==> src/rtl/fpu_pkg.sv <==
// -----------------------------------------------------------------------------
// fpu_pkg
// Shared types and constants for the FP add/subtract unit.
//   fpu_op_e       : operation encoding from the control unit
//   addsub_state_e : sequencing states of the multi-cycle adder
//   CANON_NAN      : quiet NaN returned for every invalid/NaN result
//   EXP_BIAS       : binary32 exponent bias
//   EXP_MAX        : all-ones biased exponent (inf / NaN)
// -----------------------------------------------------------------------------
package fpu_pkg;

    typedef enum logic [1:0] {
        FPU_ADD = 2'b00,
        FPU_SUB = 2'b01
    } fpu_op_e;

    typedef enum logic [2:0] {
        S_IDLE,
        S_ALIGN,
        S_ADDM,
        S_NORM,
        S_ROUND
    } addsub_state_e;

    localparam logic [31:0] CANON_NAN = 32'h7FC0_0000;
    localparam int          EXP_BIAS  = 127;
    localparam int          EXP_MAX   = 255;

endpackage

==> src/rtl/fpu_lzc.sv <==
// -----------------------------------------------------------------------------
// fpu_lzc
// Combinational leading-zero counter.
//   data_i  : word to scan, MSB first
//   count_o : number of zeros above the highest set bit (WIDTH when data_i==0)
// -----------------------------------------------------------------------------
module fpu_lzc #(
    parameter int WIDTH = 28,
    parameter int CNT_W = $clog2(WIDTH + 1)
) (
    input  logic [WIDTH-1:0] data_i,
    output logic [CNT_W-1:0] count_o
);

    // Scanning upward lets the highest set bit overwrite any lower one.
    always_comb begin
        count_o = CNT_W'(WIDTH);
        for (int i = 0; i < WIDTH; i++) begin
            if (data_i[i]) begin
                count_o = CNT_W'(WIDTH - 1 - i);
            end
        end
    end

endmodule

==> src/rtl/fpu_addsub_mc.sv <==
// -----------------------------------------------------------------------------
// fpu_addsub_mc
// Multi-cycle binary32 add/subtract, round-to-nearest-even, no denormals.
//   clk_i, rst_ni      : clock, synchronous active-low reset
//   valid_i / ready_o  : request handshake, accepted when both are high
//   fpu_op_i           : 00 add, 01 sub, 1x unsupported (returns invalid NaN)
//   op_a_i, op_b_i     : packed binary32 operands
//   valid_o            : one-cycle pulse when result_o / exc_o are new
//   result_o, exc_o    : result and {invalid, overflow, inexact}, held
// Sequence IDLE -> ALIGN -> ADDM -> NORM -> ROUND, one cycle each, sharing a
// single working register set.
// -----------------------------------------------------------------------------
module fpu_addsub_mc
    import fpu_pkg::*;
#(
    parameter int EXP_W = 8,
    parameter int MAN_W = 23
) (
    input  logic        clk_i,
    input  logic        rst_ni,
    input  logic        valid_i,
    output logic        ready_o,
    input  logic [1:0]  fpu_op_i,
    input  logic [31:0] op_a_i,
    input  logic [31:0] op_b_i,
    output logic        valid_o,
    output logic [31:0] result_o,
    output logic [2:0]  exc_o
);

    // Working significand: hidden bit, fraction, guard, round, sticky.
    localparam int FW  = MAN_W + 4;
    localparam int SW  = FW + 1;
    localparam int LZW = $clog2(SW + 1);
    localparam int MW  = EXP_W + MAN_W;

    addsub_state_e   state_q, state_d;
    logic            ready_q, ready_d, valid_q, valid_d;
    logic [31:0]     result_q, result_d;
    logic [2:0]      exc_q, exc_d;
    logic [31:0]     a_q, a_d, b_q, b_d;
    logic [1:0]      op_q, op_d;
    logic            sign_q, sign_d, sub_q, sub_d;
    logic [EXP_W+1:0] exp_q, exp_d;
    logic [SW-1:0]   mant_q, mant_d;
    logic [FW-1:0]   mant_b_q, mant_b_d;
    logic            special_q, special_d, spec_inv_q, spec_inv_d, uflow_q, uflow_d;
    logic [31:0]     spec_res_q, spec_res_d;

    // ---------------- ALIGN datapath ----------------
    logic             b_sign_eff, a_max, b_max, a_nan, b_nan, a_snan, b_snan, a_inf, b_inf;
    logic [MW-1:0]    mag_a, mag_b, mag_l, mag_s;
    logic             swap, sign_l, sign_s;
    logic [MAN_W:0]   sig_l, sig_s;
    logic [EXP_W-1:0] exp_diff, shift_amt;
    logic [2*FW-1:0]  shift_wide;
    logic [FW-1:0]    aligned_s;
    logic             is_special, special_inv;
    logic [31:0]      special_res;

    assign b_sign_eff = b_q[31] ^ (op_q == FPU_SUB);
    assign a_max  = &a_q[MW-1:MAN_W];
    assign b_max  = &b_q[MW-1:MAN_W];
    assign a_nan  = a_max & (|a_q[MAN_W-1:0]);
    assign b_nan  = b_max & (|b_q[MAN_W-1:0]);
    assign a_snan = a_nan & ~a_q[MAN_W-1];
    assign b_snan = b_nan & ~b_q[MAN_W-1];
    assign a_inf  = a_max & ~(|a_q[MAN_W-1:0]);
    assign b_inf  = b_max & ~(|b_q[MAN_W-1:0]);

    // Zero exponent (zero or denormal) is flushed to a zero magnitude.
    assign mag_a  = (a_q[MW-1:MAN_W] == '0) ? '0 : a_q[MW-1:0];
    assign mag_b  = (b_q[MW-1:MAN_W] == '0) ? '0 : b_q[MW-1:0];
    assign swap   = mag_b > mag_a;
    assign mag_l  = swap ? mag_b : mag_a;
    assign mag_s  = swap ? mag_a : mag_b;
    assign sign_l = swap ? b_sign_eff : a_q[31];
    assign sign_s = swap ? a_q[31] : b_sign_eff;
    assign sig_l  = {|mag_l[MW-1:MAN_W], mag_l[MAN_W-1:0]};
    assign sig_s  = {|mag_s[MW-1:MAN_W], mag_s[MAN_W-1:0]};

    // Shift through a double-width window: the lower half collects every bit
    // that falls off the working field and is folded into the sticky bit.
    assign exp_diff   = mag_l[MW-1:MAN_W] - mag_s[MW-1:MAN_W];
    assign shift_amt  = (exp_diff >= EXP_W'(FW)) ? EXP_W'(FW) : exp_diff;
    assign shift_wide = {sig_s, 3'b000, {FW{1'b0}}} >> shift_amt;
    assign aligned_s  = {shift_wide[2*FW-1:FW+1], shift_wide[FW] | (|shift_wide[FW-1:0])};

    // Special operands decide the result now; ROUND just forwards it.
    always_comb begin
        is_special  = 1'b1;
        special_inv = 1'b0;
        special_res = CANON_NAN;
        if (op_q[1]) begin
            special_inv = 1'b1;
        end else if (a_nan || b_nan) begin
            special_inv = a_snan | b_snan;
        end else if (a_inf && b_inf && (a_q[31] != b_sign_eff)) begin
            special_inv = 1'b1;
        end else if (a_inf) begin
            special_res = {a_q[31], {EXP_W{1'b1}}, {MAN_W{1'b0}}};
        end else if (b_inf) begin
            special_res = {b_sign_eff, {EXP_W{1'b1}}, {MAN_W{1'b0}}};
        end else begin
            is_special = 1'b0;
        end
    end

    // ---------------- ADDM / NORM / ROUND datapath ----------------
    logic [SW-1:0]           sum;
    logic [LZW-1:0]          lz, norm_shift;
    logic signed [EXP_W+2:0] norm_exp;
    logic                    round_up, inexact;
    logic [MAN_W+1:0]        rounded;
    logic [EXP_W+1:0]        exp_r;
    logic [MAN_W-1:0]        frac_r;

    assign sum = sub_q ? (mant_q - {1'b0, mant_b_q}) : (mant_q + {1'b0, mant_b_q});

    fpu_lzc #(.WIDTH(SW), .CNT_W(LZW)) u_lzc (
        .data_i  (mant_q),
        .count_o (lz)
    );

    // Hidden bit sits one below the carry position, hence the -1.
    assign norm_shift = lz - LZW'(1);
    assign norm_exp   = $signed({1'b0, exp_q}) - $signed({{(EXP_W+3-LZW){1'b0}}, norm_shift});

    assign round_up = mant_q[2] & (mant_q[1] | mant_q[0] | mant_q[3]);
    assign inexact  = |mant_q[2:0];
    assign rounded  = {1'b0, mant_q[FW-1:3]} + {{(MAN_W+1){1'b0}}, round_up};
    assign exp_r    = exp_q + {{(EXP_W+1){1'b0}}, rounded[MAN_W+1]};
    assign frac_r   = rounded[MAN_W+1] ? rounded[MAN_W:1] : rounded[MAN_W-1:0];

    // Next-state and datapath register updates for every state.
    always_comb begin
        state_d    = state_q;
        ready_d    = ready_q;
        valid_d    = 1'b0;
        result_d   = result_q;
        exc_d      = exc_q;
        a_d        = a_q;
        b_d        = b_q;
        op_d       = op_q;
        sign_d     = sign_q;
        sub_d      = sub_q;
        exp_d      = exp_q;
        mant_d     = mant_q;
        mant_b_d   = mant_b_q;
        special_d  = special_q;
        spec_inv_d = spec_inv_q;
        spec_res_d = spec_res_q;
        uflow_d    = uflow_q;
        case (state_q)
            S_IDLE: begin
                if (valid_i && ready_q) begin
                    a_d     = op_a_i;
                    b_d     = op_b_i;
                    op_d    = fpu_op_i;
                    ready_d = 1'b0;
                    state_d = S_ALIGN;
                end
            end
            S_ALIGN: begin
                sign_d     = sign_l;
                sub_d      = sign_l ^ sign_s;
                exp_d      = {2'b00, mag_l[MW-1:MAN_W]};
                mant_d     = {1'b0, sig_l, 3'b000};
                mant_b_d   = aligned_s;
                special_d  = is_special;
                spec_inv_d = special_inv;
                spec_res_d = special_res;
                uflow_d    = 1'b0;
                state_d    = S_ADDM;
            end
            S_ADDM: begin
                mant_d = sum;
                // Exact cancellation of opposite signs yields +0.
                if (sub_q && (sum == '0)) begin
                    sign_d = 1'b0;
                end
                state_d = S_NORM;
            end
            S_NORM: begin
                if (mant_q[SW-1]) begin
                    mant_d = {1'b0, mant_q[SW-1:2], mant_q[1] | mant_q[0]};
                    exp_d  = exp_q + 1'b1;
                end else if (mant_q == '0) begin
                    exp_d = '0;
                end else if (norm_exp[EXP_W+2] || (norm_exp == '0)) begin
                    exp_d   = '0;
                    mant_d  = '0;
                    uflow_d = 1'b1;
                end else begin
                    mant_d = mant_q << norm_shift;
                    exp_d  = norm_exp[EXP_W+1:0];
                end
                state_d = S_ROUND;
            end
            S_ROUND: begin
                if (special_q) begin
                    result_d = spec_res_q;
                    exc_d    = {spec_inv_q, 2'b00};
                end else if (exp_q == '0) begin
                    result_d = {sign_q, 31'b0};
                    exc_d    = {2'b00, uflow_q};
                end else if (exp_r >= (EXP_W+2)'(EXP_MAX)) begin
                    result_d = {sign_q, {EXP_W{1'b1}}, {MAN_W{1'b0}}};
                    exc_d    = 3'b011;
                end else begin
                    result_d = {sign_q, exp_r[EXP_W-1:0], frac_r};
                    exc_d    = {2'b00, inexact};
                end
                valid_d = 1'b1;
                ready_d = 1'b1;
                state_d = S_IDLE;
            end
            default: begin
                ready_d = 1'b1;
                state_d = S_IDLE;
            end
        endcase
    end

    // Single register bank; reset discards any in-flight operation.
    always_ff @(posedge clk_i) begin
        if (!rst_ni) begin
            state_q    <= S_IDLE;
            ready_q    <= 1'b1;
            valid_q    <= 1'b0;
            result_q   <= '0;
            exc_q      <= '0;
            a_q        <= '0;
            b_q        <= '0;
            op_q       <= '0;
            sign_q     <= 1'b0;
            sub_q      <= 1'b0;
            exp_q      <= '0;
            mant_q     <= '0;
            mant_b_q   <= '0;
            special_q  <= 1'b0;
            spec_inv_q <= 1'b0;
            spec_res_q <= '0;
            uflow_q    <= 1'b0;
        end else begin
            state_q    <= state_d;
            ready_q    <= ready_d;
            valid_q    <= valid_d;
            result_q   <= result_d;
            exc_q      <= exc_d;
            a_q        <= a_d;
            b_q        <= b_d;
            op_q       <= op_d;
            sign_q     <= sign_d;
            sub_q      <= sub_d;
            exp_q      <= exp_d;
            mant_q     <= mant_d;
            mant_b_q   <= mant_b_d;
            special_q  <= special_d;
            spec_inv_q <= spec_inv_d;
            spec_res_q <= spec_res_d;
            uflow_q    <= uflow_d;
        end
    end

    assign ready_o  = ready_q;
    assign valid_o  = valid_q;
    assign result_o = result_q;
    assign exc_o    = exc_q;

endmodule

==> config.mk <==
export PLATFORM = asap7
export DESIGN_NAME = fpu_addsub_mc
export DESIGN_NICKNAME = d
export VERILOG_FILES = /design/src/rtl/fpu_pkg.sv /design/src/rtl/fpu_lzc.sv /design/src/rtl/fpu_addsub_mc.sv
export SDC_FILE = /design/constraint.sdc
export NUM_CORES = 1
export LEC_CHECK = 0
export BUFFER_PORTS_ARGS = -buffer_cell BUFx2_ASAP7_75t_R
export CAP_MARGIN = 20
export CORE_MARGIN = 0.5
export CORE_UTILIZATION = 50
export CORNER = TC
export DETAILED_ROUTE_END_ITERATION = 6
export HOLD_SLACK_MARGIN = 5.0
export PLACE_DENSITY = 0.74
export SLEW_MARGIN = 10
export SYNTH_ARGS = -nofsm -noshare
export SYNTH_HDL_FRONTEND = slang
export SYNTH_HIERARCHICAL = 1
export SYNTH_MINIMUM_KEEP_SIZE = 0
export SYNTH_SLANG_ARGS = --single-unit
==> constraint.sdc <==
# times in ps, capacitances in fF
create_clock -name clk_i -period 2090 [get_ports clk_i]
set_input_delay 104.5 -clock clk_i [delete_from_list [all_inputs] [get_ports clk_i]]
set_output_delay 104.5 -clock clk_i [all_outputs]
set_load 0.5 [all_outputs]
==> results of run 1 <==
-- worst reg2reg max path: stages (launching register included) --
cell	delay, ps
DFFHQNx1	89
AND4x1	134
AO21x1	68
OA222x2	43
OA211x2	29
AND5x1	42
AO211x2	31
AO21x1	103
AND2x4	85
AO221x1	61
OR3x1	28
AND4x1	36
AO21x1	33
OR3x1	91
AND2x2	75
AO33x2	40
AOI221x1	20
AO211x2	30
OR5x1	46
OR5x1	47
AO21x2	26
-- registers in the layout, indices dropped and copies added, names as in the netlist --
name        cells
exp_q          10
op_q            2
a_q            32
result_o       32
valid_o         1
special_q       1
sign_q          1
spec_inv_q      1
state_q         3
b_q            32
mant_b_q       27
uflow_q         1
sub_q           1
exc_o           3
spec_res_q      3
ready_o         1
mant_q         28
-- worst min path at each step --
stage / startpoint / cells past startpoint / slack [ps] / to
floorplan: spec_res_q[30] / 1 / 55 / spec_res_q[30]
global placement: spec_res_q[30] / 1 / 57 / spec_res_q[30]
CTS: op_a_i[12] / 2 / 42 / a_q[12]
finish: op_a_i[4] / 2 / 48 / a_q[4]
detailed placement: result_o[31] / 1 / 59 / result_o[31]
global route: op_a_i[4] / 2 / 42 / a_q[4]
-- power by group --
part,internal (µW),switching (µW)
logic,404,437
registers,123,29.7
clock network,61.4,55.3
-- cell type report --
cell class / instances / area, µm² / area share (%)
Multi-Input combinational cell: 1742 / 188 / 69.4
Sequential cell: 179 / 52.2 / 19.3
Timing Repair Buffer: 113 / 8.54 / 3.15
Inverter: 176 / 7.70 / 2.84
Clock buffer: 17 / 5.31 / 1.96
Tap cell: 168 / 4.90 / 1.81
Clock inverter: 15 / 4.39 / 1.62
-- cell usage in the layout (no fill, tap or decap), types with 11 or more instances in the layout --
master and instances:
OR3x1 106, AND2x2 115, NOR2x1 60, INVx1 176
XOR2x2 16, OA21x2 155, DFFHQNx1 179, OA211x2 197
AO21x1 183, XNOR2x2 94, MAJx2 20, AO32x1 55
AND4x1 43, BUFx16f 16, AO221x1 54, NAND2x1 219
AO22x1 18, OR4x1 18, AOI221x1 11, OR2x2 84
OAI21x1 52, OA22x2 18, BUFx2 104, AOI21x1 52
OAI22x1 15, AND3x1 66, AND5x1 25
-- stage by stage --
stage | total power, µW | worst slack, ps
finish | 1110 | 923
floorplan | 920 | 1185
global route | 1140 | 893
detailed placement | 978 | 951
global placement | 972 | 968
CTS | 1100 | 936
-- layer usage --
layer / track usage (%) / part of all wire [%] / wire [µm] / up-vias
M4: 3.53 / 13 / 854 / 189
M3: 26.8 / 47 / 3150 / 1886
M6: 0 / 0.089 / 6 / 0
M7: 0 / 0 / 0 / -
M2: 34.2 / 36 / 2450 / 12000
M5: 4.17 / 3.8 / 254 / 5
M1: - / - / - / 8210
-- cell families (layout without fill, tap and decap cells) --
| logic type | Yosys count | count (layout) | synth area share [%] |
|---|---|---|---|
| xor+xnor | 110 | 110 | 6.71 |
| buf+inv | 366 | 321 | 8.56 |
| flops | 179 | 179 | 19.9 |
| compound gates | 852 | 852 | 37.4 |
| fa+ha+maj | 23 | 23 | 1.23 |
| simple gates | 757 | 757 | 26.2 |
==> impl_metrics.ini, run 1 <==
[floorplan]
initial_core_util_pct = 50.7
dieHeight_um = 23.9
core.rowCount = 84
die_w_um = 23.9
ioPinCount = 106
coreArea_um2 = 518
die-area_um2 = 572

[synth]
ys_async_sr_fraction_pct = 0
synth_top_area_share_pct = 19.9
syn_area_um2 = 263
ys_types = 49
ys_seq_area_share_pct = 19.9
yosysMostFrequentCell = NAND2x1
ys_top_cells_by_count = NAND2x1, OA211x2, AO21x1
synth_fp_nets = 2359
avgSynthCellArea_um2 = 0.115
netlist_instances = 2287
synth-warning-count = 33
ys_top_cells_by_area = DFFHQNx1, OA211x2, NAND2x1
synthFlopType = DFFHQNx1
synth-seq-cells = 179
yosysTopAreaCell = DFFHQNx1

[layout]
n_antenna_cell = 0
post-route-util_pct = 52.3
drive_above_1_share_pct = 39.1
num-nets-final = 2301
area_delta_synth_final_pct = 3.17
stdcell_area_um2 = 271
fillers = 2667
stdcell_count = 2410

[setup_path]
ff2ff_path_depth = 20
cp.arrival_ps = 1243
r2r-end = mant_b_q[0]
worstPathRequired_ps = 2166
slowest_delay_ps = 133
cpLargestDelayFamily = simple AND/OR/NAND/NOR gates
worst-path-stages = 20
endpoint = mant_b_q[0]
path_common_cell = AO21x1
critPathSlowestCell = AND4x1
r2r_slack_ps = 923
crit_start = a_q[24]
crit_type = reg2reg
startpoint_type = flip-flop
endpoint_kind = flip-flop
path_buf_inv = 0
crit_path_max_fanout = 39
r2r-start = a_q[24]
cp_cell_sequence = AND4x1 > AO21x1 > OA222x2 > OA211x2 > AND5x1 > AO211x2 > AO21x1 > AND2x4 > AO221x1 > OR3x1 > AND4x1 > AO21x1 > OR3x1 > AND2x2 > AO33x2 > AOI221x1 > AO211x2 > OR5x1 > OR5x1 > AO21x2

[sta]
setup_viol = 0
rsz0062_at_grt = false
relSlewSlack_pct = 14.5
finalSetupTns_ps = 0
fin_crit_sh_pct = 55.9
hold_viol = 0
maxSlewViolCount = 0
min_period_ps = 1167
clock_skew_ps = 9.90
whs_ps = 47.6
maxClockFrequency_ghz = 0.857
tightestPinTransition_ps = 274

[outcome]
outcome = completed

[routing]
routed_wl_mm = 6.72
wl_per_cell_um = 2.79
drt_iter0_markers = 729
drc = 0
avgViaCountPerCell = 9.23
final_antenna_net_count = 0
via_count = 22200
drt_pass1_iterations = 6

[cts]
clockBufferDepth = 2
ctsResizeCount = 0
cts_tree = done
cts_root_buf = BUFx8
h-tree-depth = 4
clk-insertion-delay-late_ps = 87
cts_buffers = 17
cts_setup_buffers = 0
clock_sinks = 179
hold_buffers = 0
cts.clk_slew.worst_paths_ps = 19

[placed_design]
numPortBuffers = 105
post-place-cells = 2378
place_area_um2 = 261
gp_congestion = 0.649
dp_hpwl_mm = 5.18

[global_routing]
grt_pass1_wl_mm = 10.2
grt_overflow = 0
grt_max_degree = 125
first_global_vias = 18900
grtUsageTotal_pct = 14.1

[min_path]
hold_class = in2reg

[job]
maxCapViolations = 0

[pwr]
vdd_ir_drop_max_v = 0.00166
p_per_area_nw_per_um2 = 4100
leakagePower_uw = 0.236
Note: power is estimated with default switching activity, not from simulation.
==> run 2: changes to the inputs <==
- clock period: 2090 -> 1200 ps (I/O delays scaled with it)
==> run 2 against run 1 <==
Core utilization up 0.79 points. Die area unchanged. Combinational power up 75%. Routed wire length up 1.9%.
==> impl_metrics.ini, run 2 (same netlist as run 1, synthesis figures left out) <==
[layout]
final_cell_mix = NAND2x1, OA211x2, AO21x1
n_antenna_cell = 0
area_delta_synth_final_pct = 4.72
final_common_cell = NAND2x1
num-nets-final = 2375
fillers = 2619
drive_above_1_share_pct = 41.1

[routing]
drt_pass1_iterations = 7
wl_per_cell_um = 2.76
drc = 0
final_antenna_net_count = 0
avgViaCountPerCell = 9.16
via_count = 22800
routed_wl_mm = 6.85
drt_iter0_markers = 699

[setup_path]
endpoint_kind = flip-flop
slowest_delay_ps = 138
worstPathRequired_ps = 1279
critPathSlowestCell = AND4x1
crit_type = reg2reg
crit_path_max_fanout = 39
r2r-start = a_q[27]
crit_start = a_q[27]
cp_cell_sequence = AND4x1 > AOI21x1 > OAI22x1 > AO222x2 > INVx1 > AND4x1 > NAND3x1 > AND2x4 > AO221x1 > OR3x1 > AND4x1 > AO21x1 > OR3x1 > AO221x1 > AO33x2 > AOI221x1 > AO211x2 > OR5x1 > OR5x1 > AO21x2
startpoint_type = flip-flop
cp.arrival_ps = 1208
path_common_cell = AND4x1

[global_routing]
grtUsageTotal_pct = 14.3
grt_overflow = 0
grt_pass1_wl_mm = 10.4
grt_max_degree = 119
first_global_vias = 19400

[cts]
clk-insertion-delay-late_ps = 91
cts.clk_slew.worst_paths_ps = 17
clockBufferDepth = 2
cts_tree = done
clock_sinks = 179
cts_root_buf = BUFx8
h-tree-depth = 4
cts_buffers = 17
cts_setup_buffers = 0

[floorplan]
ioPinCount = 106
initial_core_util_pct = 50.7
die_w_um = 23.9
core.rowCount = 84
dieHeight_um = 23.9
coreArea_um2 = 518
die-area_um2 = 572

[outcome]
outcome = completed

[placed_design]
gp_congestion = 0.651
dp_hpwl_mm = 5.19
numPortBuffers = 105

[min_path]
worstHoldStart = valid_i
hold_class = in2reg

[sta]
rsz0062_at_grt = false
min_period_ps = 1129
clock_skew_ps = 18.6
fin_crit_sh_pct = 94.1
setup_viol = 0
maxSlewViolCount = 0
maxClockFrequency_ghz = 0.886
finalSetupTns_ps = 0
relSlewSlack_pct = 19.8
tightestPinTransition_ps = 257
hold_viol = 0

[pwr]
p_per_area_nw_per_um2 = 7050
vdd_ir_drop_max_v = 0.00291
leakagePower_uw = 0.241
p_total_uw = 1940

[job]
maxCapViolations = 0
==> run 2: layer usage <==
layer / wire length, µm / GRT usage [%] / part of all wire [%] / vias up
M4: 904 / 3.66 / 13 / 172
M3: 3310 / 27.8 / 48 / 1944
M6: 3 / 0 / 0.044 / 0
M2: 2420 / 34.2 / 35 / 12300
M5: 211 / 3.78 / 3.1 / 4
M7: 0 / 0 / 0 / -
M1: - / - / - / 8359
==> run 2: cell type report <==
| class | instances | area [µm²] | area share [%] |
|---|---|---|---|
| well taps | 168 | 4.90 | 1.78 |
| repair buffers | 187 | 13.9 | 5.07 |
| clock inverters | 15 | 3.06 | 1.11 |
| clock buffers | 17 | 5.31 | 1.93 |
| multi-input cells | 1742 | 188 | 68.3 |
| inverters | 176 | 7.70 | 2.80 |
| flip-flops and latches | 179 | 52.2 | 19.0 |
==> run 2: worst paths after layout <==
kind,end,slack (ps),cells after the start
worst max-delay path,mant_b_q[0],71,20
worst min-delay path,state_q[0],13,3
worst max register to register,mant_b_q[0],71,20
worst min register to register,result_o[31],59,1
==> run 2: power breakdown <==
group	switching (µW)	internal [µW]
Combinational	765	710
Clock	92.5	105
Sequential	52.3	215
==> run 2: worst max-delay path: cells and delay by family (launching register included) <==
| family | cells | cell delay, ps |
|---|---|---|
| compound gates | 10 | 412 |
| buf+inv | 1 | 9 |
| flops | 1 | 82 |
| simple gates | 9 | 587 |
==> run 2: timing repair <==
item / CTS / global route
hold buffers: 66 / 0
hold endpoints to repair: 66 / 0
gates resized for setup: 0 / 0
==> run 2: per-stage QoR <==
step	instances	hold WS (ps)	utilization, %	cell area [µm²]	setup slack [ps]
after floorplan	2287	55.4	-	263	295
after global placement	2386	57.1	50.6	262	132
after detailed placement	2386	58.5	50.6	262	108
after CTS	2484	7.46	53.1	275	85.2
after global routing	2484	6.08	53.1	275	41.5
final	2484	13.1	53.1	275	71.1
